[src/rtl/player_ctrl.sv]
// player_ctrl: play/pause/skip FSM with song index, repeat mode and beat generator
module player_ctrl #(
    parameter int NUM_SONGS  = 4,
    parameter int SONG_W     = 2,
    parameter int BEAT_COUNT = 1000,
    parameter int FF_RATE    = 2
) (
    input  logic              clk,
    input  logic              reset,
    input  logic              play_button,
    input  logic              next_button,
    input  logic              prev_button,
    input  logic              fast_forward_button,
    input  logic              repeat_button,
    input  logic              song_done,
    output logic              play,
    output logic [SONG_W-1:0] song,
    output logic              reset_player,
    output logic              beat,
    output logic              ff_active,
    output logic              repeat_mode
);
    localparam int CW = $clog2(BEAT_COUNT);
    typedef enum logic [1:0] {PAUSED, PLAYING, ADVANCE} state_t;
    state_t            r_state, r_target, w_next, w_target;
    logic [SONG_W-1:0] r_song, w_song;
    logic [CW-1:0]     r_count;
    logic [CW:0]       w_inc, w_sum;
    logic              w_wrap, w_next_btn, w_prev_btn, w_last, w_ff;
    logic              r_play, r_reset_player, r_beat, r_ff, r_repeat;

    assign w_last     = r_song == SONG_W'(NUM_SONGS - 1);
    assign w_next_btn = next_button & ~prev_button;
    assign w_prev_btn = prev_button & ~next_button;
    assign w_ff       = fast_forward_button && r_state == PLAYING;
    assign w_inc      = w_ff ? (CW+1)'(FF_RATE) : (CW+1)'(1);
    assign w_sum      = {1'b0, r_count} + w_inc;
    assign w_wrap     = w_sum >= (CW+1)'(BEAT_COUNT);

    // next state, post-advance target and next song index, by priority skip > song_done > play
    always_comb begin
        w_next   = r_state;
        w_target = r_target;
        w_song   = r_song;
        if (r_state == ADVANCE) begin
            w_next = r_target;
        end else if (w_next_btn) begin
            w_next   = ADVANCE;
            w_target = PAUSED;
            w_song   = w_last ? '0 : r_song + 1'b1;
        end else if (w_prev_btn) begin
            w_next   = ADVANCE;
            w_target = PAUSED;
            w_song   = (r_song == '0) ? SONG_W'(NUM_SONGS - 1) : r_song - 1'b1;
        end else if (song_done && r_state == PLAYING) begin
            w_next   = ADVANCE;
            w_target = (r_repeat || !w_last) ? PLAYING : PAUSED;
            w_song   = r_repeat ? r_song : (w_last ? '0 : r_song + 1'b1);
        end else if (play_button) begin
            w_next = (r_state == PLAYING) ? PAUSED : PLAYING;
        end
    end

    // FSM registers and registered play/restart outputs
    always_ff @(posedge clk) begin
        if (reset) begin
            r_state        <= PAUSED;
            r_target       <= PAUSED;
            r_song         <= '0;
            r_play         <= 1'b0;
            r_reset_player <= 1'b0;
        end else begin
            r_state        <= w_next;
            r_target       <= w_target;
            r_song         <= w_song;
            r_play         <= w_next == PLAYING;
            r_reset_player <= w_next == ADVANCE;
        end
    end

    // beat counter: cleared on entering ADVANCE, advances while playing, holds otherwise
    always_ff @(posedge clk) begin
        if (reset) begin
            r_count <= '0;
            r_beat  <= 1'b0;
        end else if (w_next == ADVANCE) begin
            r_count <= '0;
            r_beat  <= 1'b0;
        end else if (r_state == PLAYING) begin
            r_count <= w_wrap ? '0 : w_sum[CW-1:0];
            r_beat  <= w_wrap;
        end else begin
            r_beat  <= 1'b0;
        end
    end

    // fast-forward indicator and repeat toggle, independent of FSM priority
    always_ff @(posedge clk) begin
        if (reset) begin
            r_ff     <= 1'b0;
            r_repeat <= 1'b0;
        end else begin
            r_ff     <= w_ff;
            r_repeat <= r_repeat ^ repeat_button;
        end
    end

    assign play         = r_play;
    assign song         = r_song;
    assign reset_player = r_reset_player;
    assign beat         = r_beat;
    assign ff_active    = r_ff;
    assign repeat_mode  = r_repeat;
endmodule

[config.mk]
export PLATFORM = ihp-sg13g2
export DESIGN_NAME = player_ctrl
export DESIGN_NICKNAME = d
export VERILOG_FILES = /design/src/rtl/player_ctrl.sv
export SDC_FILE = /design/constraint.sdc
export NUM_CORES = 1
export LEC_CHECK = 0
export BUFFER_PORTS_ARGS = -buffer_cell sg13g2_buf_4
export CORE_MARGIN = 20
export CORE_UTILIZATION = 50
export CTS_BUF_LIST = sg13g2_buf_4 sg13g2_buf_8 sg13g2_buf_16
export DETAILED_ROUTE_END_ITERATION = 10
export MAX_ROUTING_LAYER = Metal4
export PLACE_DENSITY = 0.72
export SLEW_MARGIN = 25
export SYNTH_ARGS = -nofsm -noshare
export SYNTH_HDL_FRONTEND = slang
export SYNTH_SLANG_ARGS = --single-unit
[constraint.sdc]
create_clock -name clk -period 1.2 [get_ports clk]
set_input_delay 0.24 -clock clk [delete_from_list [all_inputs] [get_ports clk]]
set_output_delay 0.24 -clock clk [all_outputs]
set_load 0.02 [all_outputs]
# Yosys cells after proc, flatten, opt, wreduce, memory -nomap -nowiden
# Index checks and enable logic that the tools add are counted.
# totals
output_inout_bits	7
register_bits	21
in_bits	8
wordCells	54
# classes
n_bitwise	7
n_reduce_logical	10
eq_ne	6
mux	18
n_lt_le_gt_ge	1
n_addsub	3
# op_table
cell	count
2-to-1 mux 2 bit	15
adder 10 x 2 -> 11 bit	1
greater-or-equal comparator 11 x 10 -> 1 bit (second input constant)	1
2-to-1 mux 10 bit	1
equality test 2 bit (second input constant)	3
equality test 2 x 1 -> 1 bit (second input constant)	2
inverter 1 bit	4
inequality test 3 bit (second input constant)	1
AND reduction 3 bit	1
nonzero test 3 bit	1
OR reduction 3 bit	1
adder 2 x 1 -> 2 bit (second input constant)	1
AND 1 bit	2
logical AND 1 bit	2
logical NOT 2 bit	1
2-to-1 mux 1 bit	2
AND reduction 2 bit	1
OR reduction 2 bit	1
subtractor 2 x 1 -> 2 bit (second input constant)	1
logical NOT 1 bit	1
logical OR 1 bit	1
bitwise XOR 1 bit	1

# Depth between registers and ports, before layout
# Gate-level depths: netlist (run 1).
# logic_depth
word_depth	9
mapped_depth	5
mapped_depth_nobuf	5

# Worst setup path before layout (run 1)
# Ideal clock, no wire load.
# synth_path
path_type	reg2reg
startpoint	register r_state[1]
endpoint	register r_count[9]
arrival_time_ns	0.867
setup_ns	0.120
synth_period_minus_slack_ns	0.987
path_stages_with_launch	6
required_ns	1.080
path_slack_ns	0.213
n_path_buf	0
path_cell_list	dfrbpq_1 -> nand3b_1 -> and2_1 -> or3_1 -> or4_1 -> nand3_1
# synth_between
elab_chain_cells	9
elab_cells_between_ends	16
cone_classes	add/sub (1); order compare (1); eq/ne (3); mux (8); reduce/logical (3)
# synth_rtl
element	line	source
from (decl)	25	state_t r_state, r_target, w_next, w_target;
from (signal assigned)	73	r_state <= w_next;
parallel branches: the longest is 9 deep, another holds adder 10 x 2 -> 11 bit	-	
to (signal assigned)	90	r_count <= w_wrap ? '0 : w_sum[CW-1:0];
to (decl)	27	logic [CW-1:0] r_count;
# Parallel ways; which one is timed is not known.
# A chain may end at the register's enable or synchronous reset.

# Final worst setup path (run 1)
# layout_path
startpoint	register r_state[1]
endpoint	register r_count[3]
# Same word-level chain as after synthesis.

==> results of run 1 <==
how the worst max path moves through the flow:
stage                                   start         end  slack, ps  cells after the start
final                              r_state[1]  r_count[3]         80                      5
after global routing               r_state[1]  r_count[3]         -7                      5
after CTS                          r_state[1]  r_count[0]         90                      6
after detailed placement  fast_forward_button  r_count[9]         50                      6
after global placement    fast_forward_button  r_count[9]         90                      6
after floorplan                    r_state[1]  r_count[9]        210                      5
per-stage QoR:
step / instance area (um2) / hold slack, ps / power [uW] / worst slack, ps / utilization, %
detailed placement: 2330 / 300 / 1120 / 46.0 / 66.3
CTS: 2400 / 220 / 1410 / 89.3 / 68.4
finish: 2400 / 228 / 1400 / 82.6 / 68.5
global route: 2400 / 215 / 1450 / -6.71 / 68.5
global placement: 2330 / 285 / 1120 / 93.4 / 66.3
floorplan: 2080 / 273 / 1050 / 213 / -
report_power, final:
group	switching (uW)	internal [uW]
Combinational	81.2	71.8
Sequential	18.3	939
Clock	132	153
worst max-delay path, delay by kind of cell, from the launching register on:
family	cells	cell delay, ps
compound gates	3	460
flops	1	210
simple gates	2	330
cells by family (layout without fill, tap and decap cells):
family | Yosys count | in the layout | share of synthesized area [%]
compound gates | 19 | 19 | 9.80
xor+xnor | 11 | 11 | 8.22
flops | 20 | 20 | 50.4
buf+inv | 7 | 32 | 2.05
other cells | 1 | 20 | 0.373
simple gates | 64 | 64 | 29.1
layer usage:
metal	track usage, %	wire, um	up-vias
Metal5	-	0	-
Metal4	0	44	0
Metal3	7.80	1470	11
Metal2	9.42	1430	381
Metal1	-	-	499
cells in the final DEF (no fill, tap or decap):
cell / instances
nor2_1: 22
dfrbpq_1: 20
tiehi: 20
buf_4: 19
nand2_1: 11
a21oi_1: 9
xnor2_1: 7
buf_1: 7
inv_1: 6
o21ai_1: 6
nand3_1: 6
nand3b_1: 5
nor3_1: 5
xor2_1: 4
nand2_2: 3
nand2b_1: 2
a21o_1: 2
and2_1: 2
a221oi_1: 2
or3_1: 2
or4_1: 2
nor2b_1: 1
nand4_1: 1
nor4_1: 1
and3_1: 1
sequential cells by signal, summed over array words and instances (netlist names):
register      cells
ff_active         1
song              2
r_target          1
beat              1
r_state           2
play              1
r_count          10
repeat_mode       1
reset_player      1
final cells by class:
class	count	area, um2
Clock buffer	5	72.6
Tie cell	20	145
Fill cell	174	1110
Inverter	6	32.7
Multi-Input combinational cell	94	920
Sequential cell	20	980
Timing Repair Buffer	21	254
==> summary.md, run 1 <==
| Metric | Value |
|---|---|
| # hold bufs at CTS | `0` |
| Overall Global Routing Usage | `5.95%` |
| Input/output buffers | `14` |
| Yosys top cell by area | `dfrbpq_1` |
| Flops & latches, synth | `20` |
| Avg Cell Area, Syn | `15.9 um2` |
| Final setup TNS | `0 ps` |
| Seq/Total Area, Yosys | `50.4%` |
| Worst Tran Pin Value | `210 ps` |
| Number of setup violations in the final report | `0` |
| Critical path capture point type | `flop` |
| Share of cells above drive strength 1 | `13.3%` |
| Postcts setup bufs | `0` |
| Row cnt | `15` |
| Crit path max fanout | `5` |
| VDD IR max | `0.00380 V` |
| Power per Cell Area | `580 nW/um2` |
| Skew-Pair Late Insertion Delay | `190 ps` |
| CP arrival | `1180 ps` |
| Die height | `102 um` |
| Worst Path Required | `1260 ps` |
| Detailed Routing Iterations Pass 1 | `4` |
| Largest net degree at the start of global routing | `9` |
| Initial antenna violation count | `0` |
| Remaining global-route overflow | `0` |
| Final max-slew violation count | `0` |
| Final worst path period share | `93.1%` |
| Final Skew | `6.18 ps` |
| Max Clk Rate | `895 MHz` |
| Post-synth top area share | `50.4%` |
| R2R Setup Slk | `80 ps` |
| Clk slew on worst S/H paths | `40 ps` |
| Main synth FF type | `dfrbpq_1` |
| Vias in the first global route | `896` |
| Vias | `891` |
| Worst path cell trace | `nand3b_1, a221oi_1, nand2_2, o21ai_1, a21oi_1` |
| DPL Wire Length | `2410 um` |
| Clock Tree Buf Depth | `2` |
| Area contributors post-synth | `dfrbpq_1 50%, nor2_1 8.2%, xnor2_1 5.2%` |
| Boundary Pins | `15` |
| Core ar. | `3510 um2` |
| Via-to-Cell Ratio | `5.37` |
| Max-cap violations | `0` |
| H-tree levels | `2` |
| Final #Nets | `176` |
| Leak | `0.0797 uW` |
| Headroom to the max-slew limit | `91.6%` |
| Initial drt markers | `32` |
| CTS tree | `done` |
| # diodes | `0` |
| Cts repair resizes | `0` |
| Yosys warnings | `1` |
| Min-delay worst type | `input pin to flop` |
| First-pass GRT wire length | `4980 um` |
| RR Startpoint | `r_state[1]` |
| Minimum clock period | `1120 ps` |
| RSZ-0062 raised after global routing | `true` |
| Count leader, synth | `nor2_1` |
| CP max-delay cell | `a221oi_1` |
| Total clock buffers created by CTS | `5` |
| Peak per-stage delay on the critical path | `250 ps` |
| Initial Utilization | `55.3%` |
| Die width | `102 um` |
| Gate count of the mapped netlist | `122` |
| Sink Count | `20` |
| CTS root buf | `buf_4` |
| Post-synth top cells | `22 x nor2_1, 20 x dfrbpq_1, 12 x nand2_1, 9 x a21oi_1, 7 x xnor2_1` |
| Hold Crit Endpoint | `repeat_mode` |
| Critical setup path kind | `flop to flop` |
| Yosys cell types | `24` |
| R2r endpoint | `r_count[3]` |
| Final ANT Viol Nets | `0` |
| Post-Route WL | `2940 um` |
| Gpl congestion | `0.628` |
| R2R depth | `5` |
| Syn Std Cell Area | `1940 um2` |
| Hold Crit Start | `repeat_button` |
| Drt wl/cell | `17.7 um` |
| Area Growth Syn to Fin | `23.7%` |
| Post-Layout Cell Count | `166` |
| DIE AREA | `10500 um2` |
| Final Hold Fails | `0` |
| Pins over their fanout limit | `0` |
| Placed cell count | `161` |
| Hold Path Cell Cnt | `3` |
| CP startpoint kind | `flop` |
| DRC Markers | `0` |
| Outcome | `finished clean` |
| Well Taps | `0` |
No activity file was read; power rests on OpenSTA's default activity.
==> inputs of run 2 (changes only) <==
--- a/config.mk
+++ b/config.mk
@@ -11,7 +11,7 @@
 export CTS_BUF_LIST = sg13g2_buf_4 sg13g2_buf_8 sg13g2_buf_16
 export DETAILED_ROUTE_END_ITERATION = 10
 export MAX_ROUTING_LAYER = Metal4
-export PLACE_DENSITY = 0.72
+export PLACE_DENSITY = 0.87
 export SLEW_MARGIN = 25
 export SYNTH_ARGS = -nofsm -noshare
 export SYNTH_HDL_FRONTEND = slang
==> constraint.sdc (replaced) <==
create_clock -name clk -period 0.9 [get_ports clk]
set_input_delay 0.18 -clock clk [delete_from_list [all_inputs] [get_ports clk]]
set_output_delay 0.18 -clock clk [all_outputs]
set_load 0.02 [all_outputs]
==> run 2 against run 1 <==
Compared with the run above: the run now ends with negative setup slack unresolved; critical path type unchanged; clock power grew 42%; critical endpoint unchanged; via count is 33% higher; sequential cell count is the same; cell area is 16% higher; core utilization up 11 points; combinational power up 84%; register-to-register slack got worse by 280 ps; highest routed layer unchanged; sequential power is 34% higher.
==> summary.md, run 2 (synthesis results as in run 1) <==
| Metric | Value |
|---|---|
| Outcome | `finished with violations (was finished clean)` |
| Failing checks | `negative setup slack` |
| Total clock buffers created by CTS | `5 (unchanged)` |
| Pre-CTS setup slack | `-148 ps (was 46.0 ps)` |
| Initial Utilization | `55.3% (unchanged)` |
| Number of setup violations in the final report | `15 (was 0)` |
| Filler Cell Count | `129 (was 174)` |
| Leak | `0.0660 uW (was 0.0797 uW)` |
| Max-cap violations | `0 (unchanged)` |
| Largest Register | `r_count (unchanged)` |
| CP startpoint kind | `flop (unchanged)` |
| DPL Wire Length | `2780 um (was 2410 um)` |
| Vias | `1182 (was 891)` |
| Detailed Routing Iterations Pass 1 | `4 (unchanged)` |
| DIE AREA | `10500 um2 (unchanged)` |
| Headroom to the max-slew limit | `91.2% (was 91.6%)` |
| Levels on crit path | `5 (unchanged)` |
| Multi-input logic area | `1000 um2 (was 920 um2)` |
| Remaining global-route overflow | `0 (unchanged)` |
| CTS tree | `done (unchanged)` |
| Final setup TNS | `-1850 ps (was 0 ps)` |
| Final Hold Fails | `0 (unchanged)` |
| Sink Count | `20 (unchanged)` |
| Peak per-stage delay on the critical path | `250 ps (about the same)` |
| Max reg flops | `10 (unchanged)` |
| Final Worst Setup Slack | `-195 ps (was 82.6 ps)` |
| H-tree levels | `2 (unchanged)` |
| R2R depth | `5 (unchanged)` |
| Worst path cell trace | `nand3b_1, a221oi_1, nand2_2, o21ai_1, a21oi_1 (unchanged)` |
| Final hold slack | `175 ps (was 228 ps)` |
| First-pass GRT wire length | `7290 um (was 4980 um)` |
| Well Taps | `0 (unchanged)` |
| Area Growth Syn to Fin | `43.5% (was 23.7%)` |
| R2r endpoint | `r_count[3] (unchanged)` |
| Post-Route WL | `4620 um (was 2940 um)` |
| Worst Tran Pin Value | `221 ps (was 210 ps)` |
| Drt wl/cell | `22.5 um (was 17.7 um)` |
| Final max-slew violation count | `0 (unchanged)` |
| Commonest non-fill, non-tap cells in the layout | `37 x buf_1, 20 x tiehi, 19 x buf_4 (was 22 x nor2_1, 20 x dfrbpq_1, 20 x tiehi)` |
| Clock Tree Buf Depth | `2 (unchanged)` |
| Crit path buf inv count | `0 (unchanged)` |
| R2R Setup Slk | `-190 ps (was 80 ps)` |
| Critical setup path kind | `flop to flop (unchanged)` |
| Final Skew | `6.22 ps (was 6.18 ps)` |
| Die width | `102 um (unchanged)` |
| # diodes | `0 (unchanged)` |
| DRC Markers | `0 (unchanged)` |
| CP delay by family, top | `compound AO/OA/AOI/OAI gates (unchanged)` |
| Crit path capture | `r_count[3] (unchanged)` |
| Input/output buffers | `14 (unchanged)` |
| Clk slew on worst S/H paths | `40 ps (about the same)` |
| CP startpoint | `r_state[1] (unchanged)` |
| Share of cells above drive strength 1 | `25.4% (was 13.3%)` |
| VDD IR max | `0.00608 V (was 0.00380 V)` |
| Commonest non-fill, non-tap cell in the layout | `buf_1 (was nor2_1)` |
| Power per Cell Area | `706 nW/um2 (was 580 nW/um2)` |
| Boundary Pins | `15 (unchanged)` |
| Via-to-Cell Ratio | `5.77 (was 5.37)` |
| Min-delay worst type | `input pin to flop (unchanged)` |
| Vias in the first global route | `1146 (was 896)` |
| NetSw | `374 uW (was 231 uW)` |
| Flop pwr share | `65.1% (was 68.6%)` |
| Worst Path Required | `970 ps (was 1260 ps)` |
| Comb pwr share | `14.3% (was 11.0%)` |
| Crit path max fanout | `5 (unchanged)` |
| Critical path capture point type | `flop (unchanged)` |
| Power Total | `1970 uW (was 1400 uW)` |
| Skew-Pair Late Insertion Delay | `190 ps (about the same)` |
| Overall Global Routing Usage | `8.77% (was 5.95%)` |
| Final ANT Viol Nets | `0 (unchanged)` |
| Minimum clock period | `1090 ps (was 1120 ps)` |
| CP max-delay cell | `a221oi_1 (unchanged)` |
| Max Clk Rate | `914 MHz (was 895 MHz)` |
| Core Util, Final | `79.4% (was 68.5%)` |
| Row cnt | `15 (unchanged)` |
| Switching Share | `19.0% (was 16.6%)` |
| Largest net degree at the start of global routing | `9 (unchanged)` |
| RSZ-0062 raised after global routing | `true (unchanged)` |
| P_int | `1590 uW (was 1160 uW)` |
| Pins over their fanout limit | `0 (unchanged)` |
| Final #Nets | `213 (was 176)` |
| CTS root buf | `buf_4 (unchanged)` |
| Gpl congestion | `0.643 (was 0.628)` |
| Initial antenna violation count | `0 (unchanged)` |
| Initial drt markers | `251 (was 32)` |
| RR Startpoint | `r_state[1] (unchanged)` |
| Die height | `102 um (unchanged)` |
| Register Area | `987 um2 (was 980 um2)` |
| Clock power frac | `20.6% (was 20.4%)` |
| CP arrival | `1160 ps (was 1180 ps)` |
| Core ar. | `3510 um2 (unchanged)` |
| Final worst path period share | `122% (was 93.1%)` |
[run 2: changes by cell type in the layout (fill, tap and decap cells not counted), moves of 5 or more]
cell,before,now
buf_2,0,7
buf_1,7,37
nor2_1,22,17
nor2_2,0,5
[run 2: tightest hold or removal path: stages]
cell     delay [ps]
buf_4            60
xnor2_1          70
nor2_1           30
[run 2: power by group through the flow]
stage | logic (uW) | registers, uW | clock network [uW]
2_1_floorplan | 102 | 1310 | 0
3_3_place_gp | 226 | 1290 | 0
3_5_place_dp | 234 | 1290 | 0
4_1_cts | 257 | 1280 | 415
5_1_grt | 304 | 1280 | 440
6_report | 281 | 1280 | 406
[run 2: final cells by class]
type | instances | area share, %
Inverter | 6 | 1.30
Timing Repair Buffer | 58 | 19.2
Tie cell | 20 | 5.20
Multi-Input combinational cell | 94 | 35.9
Clock buffer | 5 | 2.60
Sequential cell | 20 | 35.4
Clock inverter | 2 | 0.390
[run 2: worst min path at each step]
stage	start	endpoint	slack, ps	cells after the start
after global routing	repeat_button	repeat_mode	170	3
final	repeat_button	repeat_mode	180	3
after detailed placement	r_target[0]	r_target[0]	300	2
after global placement	r_target[0]	r_target[0]	290	2
after CTS	repeat_button	repeat_mode	170	3
after floorplan	r_target[0]	r_target[0]	270	2
[run 2: timing repair]
item                                    CTS  global route
setup buffers                            10             0
hold buffers                              0             0
pin swaps                                20            12
endpoints found under the setup margin   15            18
gates resized for setup                  18             8
[run 2: per-layer routing]
metal	wire [um]	GRT usage, %
Metal4	549	1.23
Metal3	1670	8.28
Metal5	0	-
Metal2	2400	17.0
[run 2: through the flow]
stage | instance area [um2] | std cells
3_3_place_gp | 2550 | 189
6_report | 2790 | 205
4_1_cts | 2760 | 205
3_5_place_dp | 2550 | 189
5_1_grt | 2790 | 205
2_1_floorplan | 2090 | 141
==> inputs of run 3 (changes only) <==
--- a/config.mk
+++ b/config.mk
@@ -5,7 +5,7 @@
 export SDC_FILE = /design/constraint.sdc
 export NUM_CORES = 1
 export LEC_CHECK = 0
-export BUFFER_PORTS_ARGS = -buffer_cell sg13g2_buf_4
+export BUFFER_PORTS_ARGS = -buffer_cell sg13g2_buf_2
 export CORE_MARGIN = 20
 export CORE_UTILIZATION = 50
 export CTS_BUF_LIST = sg13g2_buf_4 sg13g2_buf_8 sg13g2_buf_16
==> run 3 against run 2 <==
Compared with the run above: worst hold slack worse by 2.6 ps; highest routed layer unchanged; power down 0.47%; global-route usage is 1.0 points lower; final cell count is 0.49% higher; die area is the same; non-clock buffer count up 1; count of clock-buffer cells in the layout unchanged; the flow still finishes with violations (negative setup slack); fmax up 2.0%; clock skew barely moved; critical endpoint unchanged.
==> summary.md, run 3 (synthesis results as in run 1) <==
| Metric | Value |
|---|---|
| CP startpoint kind | `flop (unchanged)` |
| Skew-Pair Late Insertion Delay | `190 ps (about the same)` |
| CTS tree | `done (unchanged)` |
| DIE AREA | `10500 um2 (unchanged)` |
| Overall Global Routing Usage | `7.73% (was 8.77%)` |
| Commonest non-fill, non-tap cells in the layout | `38 x buf_1, 20 x tiehi, 19 x buf_2 (was 37 x buf_1, 20 x tiehi, 19 x buf_4)` |
| H-tree levels | `2 (unchanged)` |
| Area Growth Syn to Fin | `40.4% (was 43.5%)` |
| Final instance area | `2730 um2 (was 2790 um2)` |
| Placed cell count | `188 (was 189)` |
| Pins over their fanout limit | `0 (unchanged)` |
| Final max-slew violation count | `0 (unchanged)` |
| Vias in the first global route | `1120 (was 1146)` |
| Boundary Pins | `15 (unchanged)` |
| Crit path max fanout | `5 (unchanged)` |
| DRC Markers | `0 (unchanged)` |
| Max Clk Rate | `932 MHz (was 914 MHz)` |
| Final Hold Fails | `0 (unchanged)` |
| Max-cap violations | `0 (unchanged)` |
| Sink Count | `20 (unchanged)` |
| Initial antenna violation count | `0 (unchanged)` |
| CP max-delay cell | `dfrbpq_2 (was a221oi_1)` |
| Peak per-stage delay on the critical path | `200 ps (was 250 ps)` |
| Well Taps | `0 (unchanged)` |
| Initial Utilization | `55.3% (unchanged)` |
| Failing checks | `negative setup slack (unchanged)` |
| # hold bufs at CTS | `0 (unchanged)` |
| Min-delay worst type | `input pin to flop (unchanged)` |
| Final #Nets | `214 (was 213)` |
| Remaining global-route overflow | `0 (unchanged)` |
| Gpl congestion | `0.644 (was 0.643)` |
| Core ar. | `3510 um2 (unchanged)` |
| CP arrival | `1140 ps (was 1160 ps)` |
| Filler Cell Count | `137 (was 129)` |
| Multi-input logic area | `982 um2 (was 1000 um2)` |
| Clock Tree Buf Depth | `2 (unchanged)` |
| Detailed Routing Iterations Pass 1 | `4 (unchanged)` |
| Largest Register | `r_count (unchanged)` |
| CP dominant cell by count | `buf_1` |
| Worst path cell trace | `buf_1, nand2b_1, nor3_1, buf_1, nand3b_1, a21oi_1 (was nand3b_1, a221oi_1, nand2_2, o21ai_1, a21oi_1)` |
| Drt wl/cell | `19.7 um (was 22.5 um)` |
| Minimum clock period | `1070 ps (was 1090 ps)` |
| Register Area | `983 um2 (was 987 um2)` |
| Final setup TNS | `-1840 ps (was -1850 ps)` |
| Post-Route WL | `4070 um (was 4620 um)` |
| Post-Layout Cell Count | `206 (was 205)` |
| Share of cells above drive strength 1 | `22.8% (was 25.4%)` |
| Die width | `102 um (unchanged)` |
| # diodes | `0 (unchanged)` |
| Leak | `0.0671 uW (was 0.0660 uW)` |
| Final Worst Setup Slack | `-173 ps (was -195 ps)` |
| Worst Tran Pin Value | `219 ps (was 221 ps)` |
| Worst Path Required | `960 ps (was 970 ps)` |
| Number of setup violations in the final report | `14 (was 15)` |
| Total clock buffers created by CTS | `5 (unchanged)` |
| Outcome | `finished with violations (unchanged)` |
| RSZ-0062 raised after global routing | `true (unchanged)` |
| Metal4 wire len | `221 um (was 549 um)` |
| VDD IR max | `0.00493 V (was 0.00608 V)` |
| Vias | `1129 (was 1182)` |
| Final Skew | `6.68 ps (was 6.22 ps)` |
| Critical path capture point type | `flop (unchanged)` |
| Final ANT Viol Nets | `0 (unchanged)` |
| Headroom to the max-slew limit | `91.3% (was 91.2%)` |
| Row cnt | `15 (unchanged)` |
| Largest net degree at the start of global routing | `9 (unchanged)` |
| Power per Cell Area | `718 nW/um2 (was 706 nW/um2)` |
| Wire length on Metal3 | `1580 um (was 1670 um)` |
| Critical setup path kind | `flop to flop (unchanged)` |
| Commonest non-fill, non-tap cell in the layout | `buf_1 (unchanged)` |
| Clk slew on worst S/H paths | `40 ps (about the same)` |
| DPL Wire Length | `2870 um (was 2780 um)` |
| First-pass GRT wire length | `6470 um (was 7290 um)` |
| WL Metal2 | `2260 um (was 2400 um)` |
| Placed instance area | `2460 um2 (was 2550 um2)` |
| Uppermost layer routed | `Metal4 (unchanged)` |
| Input/output buffers | `14 (unchanged)` |
| Pre-CTS setup slack | `-165 ps (was -148 ps)` |
| Die height | `102 um (unchanged)` |
| Max reg flops | `10 (unchanged)` |
| Via-to-Cell Ratio | `5.48 (was 5.77)` |
| Initial drt markers | `78 (was 251)` |
| CTS root buf | `buf_4 (unchanged)` |
| Final worst path period share | `119% (was 122%)` |
## run 3: layout make-up
cell class	count	share of cell area [%]
timing repair buffer	59	18.2
tie	20	5.32
clock buffer	5	2.66
multi-input combinational	94	36.0
sequential	20	36.0
clock inverter	2	0.399
inverter	6	1.46
## run 3: path summary, 6_finish.rpt
path	startpoint	end	slack, ps	depth (start not counted)
setup / recovery	r_state[1]	r_count[3]	-170	6
hold / removal	repeat_button	repeat_mode	170	3
setup reg to reg	r_state[1]	r_count[3]	-170	6
hold reg to reg	r_target[0]	r_target[0]	320	2
## run 3: power by group
part           total [uW]  switching (uW)  internal [uW]
sequential           1280            24.9           1250
clock                 411             200            211
combinational         269             145            124
total                1960             370           1590
## run 3: repair_timing
item | in CTS | in global routing
setup buffers | 8 | 5
setup endpoints to repair | 16 | 17
cloned | 0 | 0
pin swaps | 15 | 14
resized for setup | 12 | 14
## run 3: through the flow
stage	util [%]	hold WS, ps	total power (uW)
after floorplan	-	273	1410
after global placement	70.1	287	1500
after detailed placement	70.1	313	1500
after CTS	75.6	169	1940
after global routing	77.7	181	2020
final	77.7	172	1960
## run 3: critical path, delay by kind of cell (launching register included)
kind	cells	cell delay, ps
buffers and inverters	2	200
flip-flops	1	200
AO/OA/AOI/OAI	1	90
AND/OR/NAND/NOR	3	460
## run 3: routing by layer
layer   vias up  track usage [%]
Metal4        0                0
Metal1      577                -
Metal5        -                -
Metal3       49             7.59
Metal2      503             15.6
